This design was run with modified .lib files in place of the original ASAP7 PDK's. Gate delays, capacitances and power were changed (see the excerpt below), so these are not the results of the original ASAP7. The PDK's .lef, .gds and wire RC files are unchanged.

**src/rtl/demux4_reg.sv**
```systemverilog
// Registered 1-to-4 demultiplexer with per-lane valid/ack handshake and an accepted-word counter.
// Optional build macro DEMUX4_AUTO_SEL_EN: round-robin lane pointer replaces the sel input.
module demux4_reg #(
    parameter int WIDTH   = 1,
    parameter int COUNT_W = 8
) (
    input  logic               CLK,
    input  logic               RST,
    input  logic [WIDTH-1:0]   IN,
    input  logic               in_valid,
    output logic               in_ready,
    input  logic [1:0]         sel,
    output logic [WIDTH-1:0]   OUT_A,
    output logic [WIDTH-1:0]   OUT_B,
    output logic [WIDTH-1:0]   OUT_C,
    output logic [WIDTH-1:0]   OUT_D,
    output logic [3:0]         valid,
    input  logic [3:0]         ack,
    output logic [COUNT_W-1:0] count
);

    logic [WIDTH-1:0]   r_data [4];
    logic [3:0]         r_valid;
    logic [COUNT_W-1:0] r_count;
    logic [1:0]         w_tgt;
    logic               w_accept;
    logic [3:0]         w_load;

`ifdef DEMUX4_AUTO_SEL_EN
    logic [1:0] r_rr_ptr;
    logic       w_unused_sel;

    assign w_unused_sel = ^sel;

    // Pointer only moves on accept, so a full unacked lane stalls it rather than being skipped.
    always_ff @(posedge CLK) begin
        if (RST) begin
            r_rr_ptr <= 2'd0;
        end else if (w_accept) begin
            r_rr_ptr <= r_rr_ptr + 2'd1;
        end
    end

    assign w_tgt = r_rr_ptr;
`else
    assign w_tgt = sel;
`endif

    // An ack on the target lane frees it in the same cycle, allowing a reload without a bubble.
    assign in_ready = ~r_valid[w_tgt] | ack[w_tgt];
    assign w_accept = in_valid & in_ready;

    genvar gi;
    generate
        for (gi = 0; gi < 4; gi++) begin : g_lane
            assign w_load[gi] = w_accept && (w_tgt == 2'(gi));

            always_ff @(posedge CLK) begin
                if (RST) begin
                    r_data[gi]  <= '0;
                    r_valid[gi] <= 1'b0;
                end else if (w_load[gi]) begin
                    r_data[gi]  <= IN;
                    r_valid[gi] <= 1'b1;
                end else if (ack[gi]) begin
                    r_valid[gi] <= 1'b0;
                end
            end
        end
    endgenerate

    always_ff @(posedge CLK) begin
        if (RST) begin
            r_count <= '0;
        end else if (w_accept) begin
            r_count <= r_count + COUNT_W'(1);
        end
    end

    assign OUT_A = r_data[0];
    assign OUT_B = r_data[1];
    assign OUT_C = r_data[2];
    assign OUT_D = r_data[3];
    assign valid = r_valid;
    assign count = r_count;

endmodule

```
**config.mk**
```make
export PLATFORM = asap7
export DESIGN_NAME = demux4_reg
export DESIGN_NICKNAME = d
export VERILOG_FILES = /design/src/rtl/demux4_reg.sv
export SDC_FILE = /design/constraint.sdc
export NUM_CORES = 1
export LEC_CHECK = 0
export BC_NLDM_LIB_FILES = /design/modified/asap7sc7p5t_AO_RVT_FF_nldm_211120.lib /design/modified/asap7sc7p5t_INVBUF_RVT_FF_nldm_220122.lib /design/modified/asap7sc7p5t_OA_RVT_FF_nldm_211120.lib /design/modified/asap7sc7p5t_SIMPLE_RVT_FF_nldm_211120.lib /design/modified/asap7sc7p5t_SEQ_RVT_FF_nldm_220123.lib
export BUFFER_PORTS_ARGS = -buffer_cell BUFx2_ASAP7_75t_R
export CAP_MARGIN = 15
export CORE_MARGIN = 1.2
export CORE_UTILIZATION = 35
export CORNER = BC
export DETAILED_ROUTE_END_ITERATION = 7
export GPL_TIMING_DRIVEN = 0
export PLACE_DENSITY = 0.63
export SYNTH_ARGS = -nofsm -noshare
export SYNTH_HDL_FRONTEND = slang
export SYNTH_SLANG_ARGS = --single-unit
export TNS_END_PERCENT = 20
```
**constraint.sdc**
```tcl
# times in ps, capacitances in fF
create_clock -name CLK -period 512 [get_ports CLK]
set_input_delay 102.4 -clock CLK [delete_from_list [all_inputs] [get_ports CLK]]
set_output_delay 102.4 -clock CLK [all_outputs]
set_load 0.5 [all_outputs]
```
**asap7_excerpts/config.mk**
```make
# From asap7/config.mk (excerpt)
# A value set with ?= is a default, which the design's own settings replace.
export DONT_USE_CELLS          = *x1p*_ASAP7* *xp*_ASAP7*
export DONT_USE_CELLS          += SDF* ICG*
export IO_PLACER_H             ?= M4
export IO_PLACER_V             ?= M5
export PLACE_DENSITY ?= 0.60
export MIN_ROUTING_LAYER       ?= M2
export MIN_CLK_ROUTING_LAYER   ?= M4
export MAX_ROUTING_LAYER       ?= M7
```
**asap7_excerpts/tech.lef**
```lef
# From asap7/lef/asap7_tech_1x_201209.lef (excerpt)
LAYER M2
  TYPE ROUTING ;
  DIRECTION HORIZONTAL ;
  WIDTH 0.018 ;
  PITCH 0.045 0.036 ;
END M2
LAYER M3
  TYPE ROUTING ;
  DIRECTION VERTICAL ;
  PITCH 0.036 ;
  WIDTH 0.018 ;
END M3
LAYER M4
  TYPE ROUTING ;
  DIRECTION HORIZONTAL ;
  PITCH 0.048 ;
  WIDTH 0.024 ;
END M4
LAYER M5
  TYPE ROUTING ;
  DIRECTION VERTICAL ;
  PITCH 0.048 ;
  WIDTH 0.024 ;
END M5
LAYER M6
  TYPE ROUTING ;
  DIRECTION HORIZONTAL ;
  PITCH 0.064 ;
  WIDTH 0.032 ;
END M6
LAYER M7
  TYPE ROUTING ;
  DIRECTION VERTICAL ;
  PITCH 0.064 ;
  WIDTH 0.032 ;
  TYPE ROUTING ;
  DIRECTION VERTICAL ;
END M7
# From asap7/lef/asap7sc7p5t_28_R_1x_220121a.lef (excerpt)
SITE asap7sc7p5t
  CLASS CORE ;
  SIZE 0.054 BY 0.270 ;
END asap7sc7p5t
```
**asap7_excerpts/setRC.tcl**
```tcl
# From asap7/setRC.tcl (excerpt)
# kohm/um and fF/um, for estimates until the routed wires are extracted.
set_layer_rc -layer M2 -resistance 4.62311E-02 -capacitance 1.84542E-01
set_layer_rc -layer M3 -resistance 3.63251E-02 -capacitance 1.53955E-01
set_layer_rc -layer M4 -resistance 2.03083E-02 -capacitance 1.89434E-01
set_layer_rc -layer M5 -resistance 1.93005E-02 -capacitance 1.71593E-01
set_layer_rc -layer M6 -resistance 1.18619E-02 -capacitance 1.76146E-01
set_layer_rc -layer M7 -resistance 1.25311E-02 -capacitance 1.47030E-01
set_wire_rc -signal -resistance 3.23151E-02 -capacitance 1.73323E-01
set_wire_rc -clock -resistance 5.13971E-02 -capacitance 1.44549E-01
```
**asap7_excerpts/modified/cells.lib**
```liberty
/* modified .lib: these are not the original PDK's values */
/* An excerpt, not the whole library; the values are the modified ones that the flow read. Cells:
   for some kinds of gate, the type with the most total area after synthesis (run 1). Some cells of
   the worst setup path after synthesis (run 1) are included. Some of that path's arcs have their
   delay table, with only the index points near the path's slews and loads. Where several tables fit
   an arc's edges, the slowest sets its delay; tables that set no delay on this path are left out.
   The other tables are samples, cut to their first index points. All files have the units and
   conditions of the first. Other cells, attributes and tables are omitted. */
/* /design/modified/asap7sc7p5t_AO_RVT_FF_nldm_211120.lib (modified) */
library (asap7sc7p5t_AO_RVT_FF_nldm_211120) {
  delay_model : table_lookup;
  capacitive_load_unit (1,ff);
  leakage_power_unit : "1pW";
  time_unit : "1ps";
  voltage_unit : "1V";
  nom_voltage : 0.77;
  lu_table_template (delay_template_7x7_x1) {
    variable_1 : input_net_transition;
    variable_2 : total_output_net_capacitance;
  }
  power_lut_template (power_template_7x7_x1) {
    variable_1 : input_transition_time;
    variable_2 : total_output_net_capacitance;
  }
  cell (AO21x1_ASAP7_75t_R) {
    area : 0.08748;
    leakage_power () {
      value : 129.584;
    }
    pin (Y) {
      direction : output;
      function : "(A1 * A2) + (B)";
      timing () {
        related_pin : "A1";
        timing_sense : positive_unate;
        timing_type : combinational;
        cell_rise (delay_template_7x7_x1) {
          index_1 ("5, 10, 20");
          index_2 ("0.72, 1.44");
          values ( \
            "13.7822, 16.3247", \
            "14.7635, 17.3102", \
            "16.3883, 18.9815" \
          );
        }
      }
      internal_power () {
        related_pin : "B";
        when : "(!A1 * !A2)";
        rise_power (power_template_7x7_x1) {
          index_1 ("5, 10, 20");
          index_2 ("0.72, 1.44, 2.88");
          values ( \
            "0.195564, 0.204764, 0.212743", \
            "0.186174, 0.193744, 0.202002", \
            "0.180676, 0.187538, 0.196259" \
          );
        }
      }
    }
    pin (A1) {
      direction : input;
      capacitance : 0.440206;
    }
    pin (A2) {
      direction : input;
      capacitance : 0.450263;
    }
    pin (B) {
      direction : input;
      capacitance : 0.450469;
    }
  }
}
/* /design/modified/asap7sc7p5t_INVBUF_RVT_FF_nldm_220122.lib (modified) */
library (asap7sc7p5t_INVBUF_RVT_FF_nldm_211120) {
  lu_table_template (delay_template_7x7_x1) {
    variable_1 : input_net_transition;
    variable_2 : total_output_net_capacitance;
  }
  power_lut_template (power_template_7x7_x1) {
    variable_1 : input_transition_time;
    variable_2 : total_output_net_capacitance;
  }
  cell (BUFx2_ASAP7_75t_R) {
    area : 0.0729;
    leakage_power () {
      value : 100.895;
    }
    pin (Y) {
      direction : output;
      function : "A";
      timing () {
        related_pin : "A";
        timing_sense : positive_unate;
        timing_type : combinational;
        cell_fall (delay_template_7x7_x1) {
          index_1 ("5, 10");
          index_2 ("1.44, 2.88");
          values ( \
            "12.4574, 14.5131", \
            "13.9807, 16.0379" \
          );
        }
      }
    }
    pin (A) {
      direction : input;
      capacitance : 0.450093;
    }
  }
  cell (INVx1_ASAP7_75t_R) {
    area : 0.04374;
    leakage_power () {
      value : 32.6162;
    }
    pin (Y) {
      direction : output;
      function : "!A";
      timing () {
        related_pin : "A";
        timing_sense : negative_unate;
        timing_type : combinational;
        cell_rise (delay_template_7x7_x1) {
          index_1 ("5, 10");
          index_2 ("0.72, 1.44, 2.88");
          values ( \
            "7.67061, 10.5873, 16.2985", \
            "9.85347, 13.0709, 18.7564" \
          );
        }
      }
      internal_power () {
        related_pin : "A";
        rise_power (power_template_7x7_x1) {
          index_1 ("5, 10, 20");
          index_2 ("0.72, 1.44, 2.88");
          values ( \
            "0.226365, 0.233135, 0.23869", \
            "0.217951, 0.222025, 0.226149", \
            "0.22089, 0.222482, 0.22381" \
          );
        }
      }
    }
    pin (A) {
      direction : input;
      capacitance : 0.533298;
    }
  }
}
/* /design/modified/asap7sc7p5t_OA_RVT_FF_nldm_211120.lib (modified) */
library (asap7sc7p5t_OA_RVT_FF_nldm_211120) {
  lu_table_template (delay_template_7x7_x1) {
    variable_1 : input_net_transition;
    variable_2 : total_output_net_capacitance;
  }
  cell (OA211x2_ASAP7_75t_R) {
    area : 0.11664;
    pin (Y) {
      direction : output;
      function : "(A1 * B * C) + (A2 * B * C)";
      timing () {
        related_pin : "B";
        timing_sense : positive_unate;
        timing_type : combinational;
        when : "(A1 * A2 * C)";
        cell_fall (delay_template_7x7_x1) {
          index_1 ("5, 10, 20");
          index_2 ("1.44, 2.88, 5.76");
          values ( \
            "33.2422, 36.9847, 42.9298", \
            "35.3008, 39.0391, 44.9978", \
            "39.3669, 43.1105, 49.0715" \
          );
        }
      }
    }
    pin (A1) {
      direction : input;
      capacitance : 0.422109;
    }
    pin (A2) {
      direction : input;
      capacitance : 0.444927;
    }
    pin (B) {
      direction : input;
      capacitance : 0.340873;
    }
    pin (C) {
      direction : input;
      capacitance : 0.348864;
    }
  }
  cell (OA21x2_ASAP7_75t_R) {
    area : 0.10206;
    leakage_power () {
      value : 127.864;
    }
    pin (Y) {
      direction : output;
      function : "(A1 * B) + (A2 * B)";
    }
    pin (A1) {
      direction : input;
      capacitance : 0.482318;
    }
    pin (A2) {
      direction : input;
      capacitance : 0.505822;
    }
    pin (B) {
      direction : input;
      capacitance : 0.49633;
    }
  }
}
/* /design/modified/asap7sc7p5t_SIMPLE_RVT_FF_nldm_211120.lib (modified) */
library (asap7sc7p5t_SIMPLE_RVT_FF_nldm_250407) {
  lu_table_template (delay_template_7x7) {
    variable_1 : input_net_transition;
    variable_2 : total_output_net_capacitance;
  }
  cell (AND2x2_ASAP7_75t_R) {
    area : 0.08748;
    cell_leakage_power : 93.2173;
    leakage_power () {
      value : 93.2173;
    }
    pin (Y) {
      direction : output;
      function : "(A * B)";
      timing () {
        related_pin : "A";
        timing_sense : positive_unate;
        timing_type : combinational;
        cell_rise (delay_template_7x7) {
          index_1 ("5, 10");
          index_2 ("1.44, 2.88");
          values ( \
            "12.9006, 15.1096", \
            "13.7617, 15.9686" \
          );
        }
      }
    }
    pin (A) {
      direction : input;
      capacitance : 0.497664;
    }
    pin (B) {
      direction : input;
      capacitance : 0.50777;
    }
  }
  cell (NOR2x1_ASAP7_75t_R) {
    area : 0.08748;
    cell_leakage_power : 63.7633;
    leakage_power () {
      value : 63.7633;
    }
    pin (Y) {
      direction : output;
      function : "(!A * !B)";
      timing () {
        related_pin : "A";
        timing_sense : negative_unate;
        timing_type : combinational;
        cell_rise (delay_template_7x7) {
          index_1 ("5, 10, 20");
          index_2 ("0.72, 1.44, 2.88");
          values ( \
            "9.19834, 11.7593, 16.7682", \
            "10.8506, 13.4933, 18.5272", \
            "12.9791, 16.13, 21.7235" \
          );
        }
      }
    }
    pin (A) {
      direction : input;
      capacitance : 1.04586;
    }
    pin (B) {
      direction : input;
      capacitance : 1.06002;
    }
  }
  cell (OR2x2_ASAP7_75t_R) {
    area : 0.08748;
    cell_leakage_power : 151.655;
    leakage_power () {
      value : 151.655;
    }
    pin (Y) {
      direction : output;
      function : "(A) + (B)";
      timing () {
        related_pin : "B";
        timing_sense : positive_unate;
        timing_type : combinational;
        cell_fall (delay_template_7x7) {
          index_1 ("10, 20, 40");
          index_2 ("1.44, 2.88");
          values ( \
            "25.1563, 28.6376", \
            "29.4578, 32.9196", \
            "36.0052, 39.5933" \
          );
        }
      }
    }
    pin (A) {
      direction : input;
      capacitance : 0.447813;
    }
    pin (B) {
      direction : input;
      capacitance : 0.446193;
    }
  }
  cell (OR3x1_ASAP7_75t_R) {
    area : 0.08748;
    pin (Y) {
      direction : output;
      function : "(A) + (B) + (C)";
      timing () {
        related_pin : "C";
        timing_sense : positive_unate;
        timing_type : combinational;
        cell_fall (delay_template_7x7) {
          index_1 ("5, 10");
          index_2 ("0.72, 1.44, 2.88");
          values ( \
            "28.0423, 31.6876, 37.7358", \
            "29.2981, 32.942, 38.9887" \
          );
        }
      }
    }
    pin (A) {
      direction : input;
      capacitance : 0.509882;
    }
    pin (B) {
      direction : input;
      capacitance : 0.478286;
    }
    pin (C) {
      direction : input;
      capacitance : 0.504089;
    }
  }
  cell (XNOR2x2_ASAP7_75t_R) {
    area : 0.16038;
    cell_leakage_power : 117.317;
    leakage_power () {
      value : 117.317;
    }
    pin (Y) {
      direction : output;
      function : "(A * B) + (!A * !B)";
      timing () {
        related_pin : "A";
        timing_sense : non_unate;
        timing_type : combinational;
        cell_rise (delay_template_7x7) {
          index_1 ("5, 10, 20");
          index_2 ("1.44, 2.88, 5.76");
          values ( \
            "23.8456, 26.4531, 31.1345", \
            "25.1743, 27.788, 32.4647", \
            "27.4998, 30.1102, 34.799" \
          );
        }
      }
    }
    pin (A) {
      direction : input;
      capacitance : 1.0606;
    }
    pin (B) {
      direction : input;
      capacitance : 0.994053;
    }
  }
}
/* /design/modified/asap7sc7p5t_SEQ_RVT_FF_nldm_220123.lib (modified) */
library (asap7sc7p5t_SEQ_RVT_FF_nldm_220123) {
  lu_table_template (delay_template_7x7) {
    variable_1 : input_net_transition;
    variable_2 : total_output_net_capacitance;
  }
  power_lut_template (passive_power_template_7x1) {
    variable_1 : input_transition_time;
  }
  cell (DFFHQNx1_ASAP7_75t_R) {
    area : 0.2916;
    leakage_power () {
      value : 131.107;
    }
    pin (QN) {
      direction : output;
      function : "IQN";
      timing () {
        related_pin : "CLK";
        timing_sense : non_unate;
        timing_type : rising_edge;
        cell_rise (delay_template_7x7) {
          index_1 ("5, 10, 20");
          index_2 ("0.72, 1.44");
          values ( \
            "41.8561, 45.9869", \
            "43.8065, 47.8879", \
            "46.9857, 51.119" \
          );
        }
      }
    }
    pin (CLK) {
      direction : input;
      capacitance : 0.480249;
      internal_power () {
        when : "(!D * !QN)";
        fall_power (passive_power_template_7x1) {
          index_1 ("5, 10, 20");
          values ( \
            "0.839429, 0.832653, 0.826622" \
          );
        }
      }
    }
    pin (D) {
      direction : input;
      capacitance : 0.571642;
    }
    ff (IQN,IQNN) {
      clocked_on : "CLK";
      next_state : "!D";
    }
  }
}
```
The following results are with the modified .lib, not the original.
# [Use of the excerpt's cells after synthesis (run 1)]
[synth_cells_by_type] cell_type="DFFHQNx1" n=16 total_area_um2=4.666
[synth_cells_by_type] cell_type="INVx1" n=24 total_area_um2=1.050
[synth_cells_by_type] cell_type="AO21x1" n=7 total_area_um2=0.612
[synth_cells_by_type] cell_type="OA21x2" n=6 total_area_um2=0.612
[synth_cells_by_type] cell_type="OA211x2" n=5 total_area_um2=0.583
[synth_cells_by_type] cell_type="AND2x2" n=6 total_area_um2=0.525
[synth_cells_by_type] cell_type="NOR2x1" n=6 total_area_um2=0.525
[synth_cells_by_type] cell_type="OR2x2" n=6 total_area_um2=0.525
[synth_cells_by_type] cell_type="XNOR2x2" n=3 total_area_um2=0.481
[synth_cells_by_type] cell_type="OR3x1" n=5 total_area_um2=0.437
[synth_cells_by_type] cell_type="BUFx2" n=4 total_area_um2=0.292
[synth_cells_by_type] cell_type="other types (9)" n=13 total_area_um2=1.473
[synth_cells_by_type] cell_type="all cells" n=101 total_area_um2=11.781

# [Worst setup path after synthesis (run 1), arc by arc]
# OpenSTA, ideal clock, no wires.
[synth_launch] path_type="input to output" input_arrival_ps=102.4
[synth_path_arcs] cell_type="OR3x1" arc="C to Y" edge_in_out="fall to fall" input_slew_ps=0.0 fanout=1 load_fF=0.34 cell_delay_ps=24.8
[synth_path_arcs] cell_type="OA211x2" arc="B to Y" edge_in_out="fall to fall" input_slew_ps=10.0 fanout=5 load_fF=2.74 cell_delay_ps=38.7
[synth_path_arcs] cell_type="OR2x2" arc="B to Y" edge_in_out="fall to fall" input_slew_ps=19.0 fanout=1 load_fF=0.45 cell_delay_ps=26.6
[synth_path_arcs] cell_type="BUFx2" arc="A to Y" edge_in_out="fall to fall" input_slew_ps=8.1 fanout=2 load_fF=1.01 cell_delay_ps=12.8
[synth_capture] arrival_time_ps=205.4 required_ps=409.6 slack_ps=204.2

The following results are with the modified .lib, not the original.
==> flow_summary.ini, run 1 <==
[worst_setup_path]
cp.depth = 6
end_kind = output port
crit_family = simple AND/OR/NAND/NOR gates
crit_arrival_ps = 237
cp.buffers_inverters = 3
cp.required_ps = 410
startpoint = sel[1]
rrSetupSlack_ps = 286
slowest_delay_ps = 40
endpoint = in_ready
path_cells = BUFx2 > OR3x1 > OA211x2 > OR2x2 > BUFx2 > BUFx2
path_class = input pin to output port
startpoint_type = input pin
r2r_cells = 6
crit_top_cell = BUFx2
worstPathMaxFanout = 6
r2r_start = valid[1]$_SDFFE_PP0P_
regToRegEndpoint = count[4]$_SDFFE_PP0P_
critPathSlowestCell = OA211x2

[sta]
slew_headroom_pct = 88.8
worst_pin_slew_ps = 35.8
min_period_over_period_pct = 66.2
maxSlewViolCount = 0
fmax_mhz = 2950
fin_crit_ps = 339
rsz0062_at_grt = no
setup_violations = 0
hold_violations = 0
skew_ps = 1.67
finalWorstSetupSlack_ps = 173
tns_ps = 0

[global_route]
grt-ovfl-total = 0
grt_pass1_vias = 921
grt_pass1_wl_um = 373
track_usage_pct = 4.39
grt_max_degree = 11

[clock_network]
cts_sinks = 16
clkTransAtPathRegs_ps = 18
cts_tree = done
cts_root_buf = BUFx2
post_cts_resized = 0
clock_latency_ps = 28
cts_hold_buf = 0
cts_max_path_buffers = 2
cts_made_buffers = 3
h-tree-depth = 1
cts_setup_buffers = 0

[synthesis]
ys_seq_elements = 16
synth_top_area_share_pct = 39.6
ys.flop_type = DFFHQNx1
ys_warn_count = 1
yosysTopAreaCell = DFFHQNx1
ys_seq_area_share_pct = 39.6
synth_common_cells = INVx1, DFFHQNx1, AO21x1
synthCells = 101
netlist_top_cells_area = DFFHQNx1, INVx1, AO21x1
netlist-cell-type-count = 20
yosysMostFrequentCell = INVx1
syn-num-nets = 111
synth.avg_cell_area_sq_um = 0.117
netlist_area_sq_um = 11.8
async_flop_share_pct = 0

[die]
core-area_sq_um = 30.9
die_w_um = 8.20
die_y_um = 8.20
rows = 20
initial_utilization_pct = 38.1
die-area_sq_um = 67.3
ioPinCount = 27

[placed_design]
hpwl_um = 187
port_buffers = 25
gp_congestion = 0.465
dp_cells = 166
pre_cts_ws_ps = 173
place_area_sq_um = 14.8

[power_and_ir_drop]
peakVddDrop_uv = 2680
power.leakage_nw = 10.4
power_density_mw_per_mm2 = 6220

[run]
drv_cap = 0

[routing]
avgRoutedWirePerCell_um = 1.33
num_vias = 893
routed_wl_um = 225
drt.antenna.violating_nets = 0
first_pass_iters = 2
drt-vias-per-instance = 5.28
drtIter0Drc = 1
drc_errors = 0

[final_layout]
antenna_cells = 0
drive_gt1_share_pct = 47.3
nets = 141
syn2layout_area_growth_pct = 27.2
final_cells = 169
fill_cells = 180
final_area_sq_um = 15.0

[min_path]
hp-class = register to register

[run_status]
status = complete, no violations
==> cell usage in the layout (no fill, tap or decap), drive strengths merged <==
| cell type | netlist | final |
|---|---|---|
| BUF | 5 | 33 |
| INV | 24 | 24 |
| DFFHQN | 16 | 16 |
| AO21 | 7 | 7 |
| OR2 | 6 | 6 |
| NOR2 | 6 | 6 |
| OA21 | 6 | 6 |
| AND2 | 6 | 6 |
| OR3 | 5 | 5 |
| OA211 | 5 | 5 |
| XNOR2 | 3 | 3 |
| AND3 | 3 | 3 |
| AND4 | 3 | 3 |
| AND5 | 2 | 2 |
| AOI21 | 1 | 1 |
| NOR3 | 1 | 1 |
| OAI21 | 1 | 1 |
| OR4 | 1 | 1 |
==> cell type report <==
cell class	instances	area, sq um	share of cell area, %
multi-input cells	56	5.63	37.5
flip-flops and latches	16	4.67	31.1
repair buffers	25	1.82	12.2
well taps	40	1.17	7.78
inverters	24	1.05	7.00
plain buffers	5	0.437	2.92
clock buffers	3	0.219	1.46
==> sequential cells by signal, summed over array words and instances (netlist names) <==
signal and cells:
count 8, r_data 4, valid 4
==> per-layer routing <==
layer  wire (um)  vias to the layer above  global-route usage, %  part of all wire (%)
M1             -                      378                      -                     -
M7             0                        -                      0                     0
M4            13                       24                   1.58                   5.8
M6             0                        0                      0                     0
M2            85                      445                   8.43                    38
M3           105                       46                   8.69                    47
M5            21                        0                   2.90                   9.3
==> worst min path at each step <==
stage / startpoint / to / slack [ps] / cells after the start
CTS: r_data[0]$_DFFE_PP_ / r_data[0]$_DFFE_PP_ / 63 / 3
floorplan: r_data[0]$_DFFE_PP_ / r_data[0]$_DFFE_PP_ / 60 / 3
global placement: r_data[0]$_DFFE_PP_ / r_data[0]$_DFFE_PP_ / 61 / 3
finish: r_data[0]$_DFFE_PP_ / r_data[0]$_DFFE_PP_ / 63 / 3
global route: count[6]$_SDFFE_PP0P_ / count[6]$_SDFFE_PP0P_ / 67 / 2
detailed placement: r_data[0]$_DFFE_PP_ / r_data[0]$_DFFE_PP_ / 63 / 3
==> through the flow <==
stage	hold slack (ps)	total power (W)	util, %
after detailed placement	62.7	0.0000724	47.8
after global placement	61.1	0.0000723	47.8
after CTS	63.4	0.0000938	48.5
after global routing	66.9	0.0000960	48.5
final	62.7	0.0000933	48.5
after floorplan	60.2	0.0000675	-
==> power breakdown <==
part / total [W] / leakage [nW] / switching, W / internal, W
sequential: 0.0000571 / 2.28 / 0.000000990 / 0.0000561
clock: 0.0000230 / 0.151 / 0.0000138 / 0.00000922
combinational: 0.0000132 / 7.97 / 0.00000507 / 0.00000810
==> cell families (layout without fill, tap and decap cells) <==
kind of cell	after synthesis	after routing	share of synthesized area (%)
flip-flops	16	16	39.6
AO/OA/AOI/OAI	20	20	17.3
buffers and inverters	29	57	12.6
AND/OR/NAND/NOR	33	33	26.4
XOR/XNOR	3	3	4.08
==> worst min-delay path: stages (launching register included) <==
cell and delay (ps):
DFFHQNx1 44, INVx1 11, AND3x1 10, AO21x1 13
Power figures use the tool's default switching activity.
==> run 2: changes to the inputs <==
--- a/config.mk
+++ b/config.mk
@@ -5,6 +5,7 @@
 export SDC_FILE = /design/constraint.sdc
 export NUM_CORES = 1
 export LEC_CHECK = 0
+export ABC_AREA = 1
 export BC_NLDM_LIB_FILES = /design/modified/asap7sc7p5t_AO_RVT_FF_nldm_211120.lib /design/modified/asap7sc7p5t_INVBUF_RVT_FF_nldm_220122.lib /design/modified/asap7sc7p5t_OA_RVT_FF_nldm_211120.lib /design/modified/asap7sc7p5t_SIMPLE_RVT_FF_nldm_211120.lib /design/modified/asap7sc7p5t_SEQ_RVT_FF_nldm_220123.lib
 export BUFFER_PORTS_ARGS = -buffer_cell BUFx2_ASAP7_75t_R
 export CAP_MARGIN = 15
==> constraint.sdc (replaced) <==
# times in ps, capacitances in fF
create_clock -name CLK -period 290 [get_ports CLK]
set_input_delay 58 -clock CLK [delete_from_list [all_inputs] [get_ports CLK]]
set_output_delay 58 -clock CLK [all_outputs]
set_load 0.5 [all_outputs]
The following results are with the modified .lib, not the original.
==> flow_summary.ini, run 2 <==
[run_status]
status = complete, no violations

[sta]
slew_headroom_pct = 83.0
fin_crit_ps = 214
setup_violations = 0
rsz0062_at_grt = no
maxSlewViolCount = 0
tns_ps = 0
min_period_over_period_pct = 73.8
worst_pin_slew_ps = 54.3
finalWorstSetupSlack_ps = 76.0
hold_violations = 0
skew_ps = 1.76
hold_ws_ps = 41.8
fmax_mhz = 4670

[final_layout]
fill_cells = 244
layout_commonest_cell = BUFx2
syn2layout_area_growth_pct = 21.8
nets = 173
mostFrequentLayoutCells = BUFx2, NAND2x1, AOI21x1
final_area_sq_um = 18.8
largest_register_ffs = 8
ff_latch_area_sq_um = 4.67
drive_gt1_share_pct = 37.3
multi_input_area_sq_um = 8.88
antenna_cells = 0

[worst_setup_path]
path_cells = NOR2x1 > OAI21x1 > NAND2x1 > NAND2x1 > BUFx2
cp.buffers_inverters = 1
crit_arrival_ps = 156
end_kind = output port
crit_family = flip-flops
crit_top_cell = NAND2x1
rrSetupSlack_ps = 99
worstPathMaxFanout = 3
path_class = register to output port
cp.required_ps = 232
critPathSlowestCell = DFFHQNx1
slowest_delay_ps = 54
startpoint_type = register

[synthesis]
synth_top_area_share_pct = 30.2
netlist-cell-type-count = 18
yosysMostFrequentCell = NAND2x1
ys_seq_elements = 16
synthCells = 134
yosysTopAreaCell = DFFHQNx1
ys.flop_type = DFFHQNx1
ys_warn_count = 1
syn-num-nets = 144
async_flop_share_pct = 0
synth_common_cells = NAND2x1, AOI21x1, INVx1, DFFHQNx1, AND2x2
netlist_top_cells_area = DFFHQNx1, AOI21x1, NAND2x1
synth.avg_cell_area_sq_um = 0.115
netlist_area_sq_um = 15.5
ys_seq_area_share_pct = 30.2

[clock_network]
cts_hold_buf = 0
clock_latency_ps = 29
cts_tree = done
cts_setup_buffers = 0
h-tree-depth = 1
cts_made_buffers = 3
cts_sinks = 16
clkTransAtPathRegs_ps = 19
cts_root_buf = BUFx2
post_cts_resized = 0
cts_max_path_buffers = 2

[routing]
drt-vias-per-instance = 5.02
drt.antenna.violating_nets = 0
avgRoutedWirePerCell_um = 1.25
drc_errors = 0
first_pass_iters = 3
num_vias = 1049
drtIter0Drc = 6
routed_wl_um = 261

[die]
rows = 24
initial_utilization_pct = 36.2
die-area_sq_um = 81.9
die_y_um = 9.05
core-area_sq_um = 42.7
ioPinCount = 27
die_w_um = 9.05

[global_route]
grt_max_degree = 11
grt_pass1_vias = 1049
grt_pass1_wl_um = 458
grt-ovfl-total = 0
track_usage_pct = 4.45

[placed_design]
place_area_sq_um = 18.6
gp_congestion = 0.480
port_buffers = 24
hpwl_um = 219
pre_cts_ws_ps = 71.3

[power_and_ir_drop]
peakVddDrop_uv = 2700
power_w = 0.000179
power.leakage_nw = 12.9
power_density_mw_per_mm2 = 9510

[run]
drv_cap = 0

[min_path]
hp-class = input pin to register
==> run 2: cells by family (layout without fill, tap and decap cells) <==
logic type / count (synthesis) / in the layout / share of synthesized area [%]
compound gates: 25 / 25 / 18.9
xor+xnor: 4 / 4 / 4.15
buf+inv: 33 / 60 / 12.4
flops: 16 / 16 / 30.2
simple gates: 56 / 56 / 34.4
==> run 2: tightest hold or removal path, delay by kind of cell <==
family | cells | cell delay, ps
buf+inv | 1 | 12
simple gates | 1 | 11
compound gates | 1 | 6
==> run 2: final timing paths <==
| path | end | start | cells after the start |
|---|---|---|---|
| worst min-delay path | count[4]$_SDFFE_PP0P_ | RST | 3 |
| worst max-delay path | in_ready | valid[2]$_SDFFE_PP0P_ | 5 |
| worst min register to register | count[7]$_SDFFE_PP0P_ | count[7]$_SDFFE_PP0P_ | 3 |
| worst max register to register | count[2]$_SDFFE_PP0P_ | valid[2]$_SDFFE_PP0P_ | 7 |
==> run 2: final cells by class <==
type                    count  area share (%)
flip-flops and latches     16            24.8
clock buffers               3            1.16
well taps                  48            7.43
inverters                  27            6.97
repair buffers             24            9.29
multi-input cells          85            47.1
plain buffers               6            3.25
==> run 2: stage by stage <==
| stage | instances | utilization [%] |
|---|---|---|
| finish | 209 | 44.1 |
| global route | 209 | 44.1 |
| CTS | 209 | 44.1 |
| detailed placement | 206 | 43.6 |
| global placement | 206 | 43.6 |
| floorplan | 134 | - |
==> run 2: metal layers <==
| metal | part of all wire [%] | track usage [%] | wire length [um] |
|---|---|---|---|
| M2 | 41 | 9.13 | 106 |
| M3 | 46 | 8.65 | 119 |
| M4 | 13 | 3.24 | 33 |
| M5 | 1.1 | 0.643 | 3 |
| M6 | 0 | 0 | 0 |
| M7 | 0 | 0 | 0 |
==> run 2: power by group <==
part,switching (W),internal [W]
Clock,0.0000245,0.0000163
Combinational,0.0000200,0.0000179
Sequential,0.00000134,0.0000992
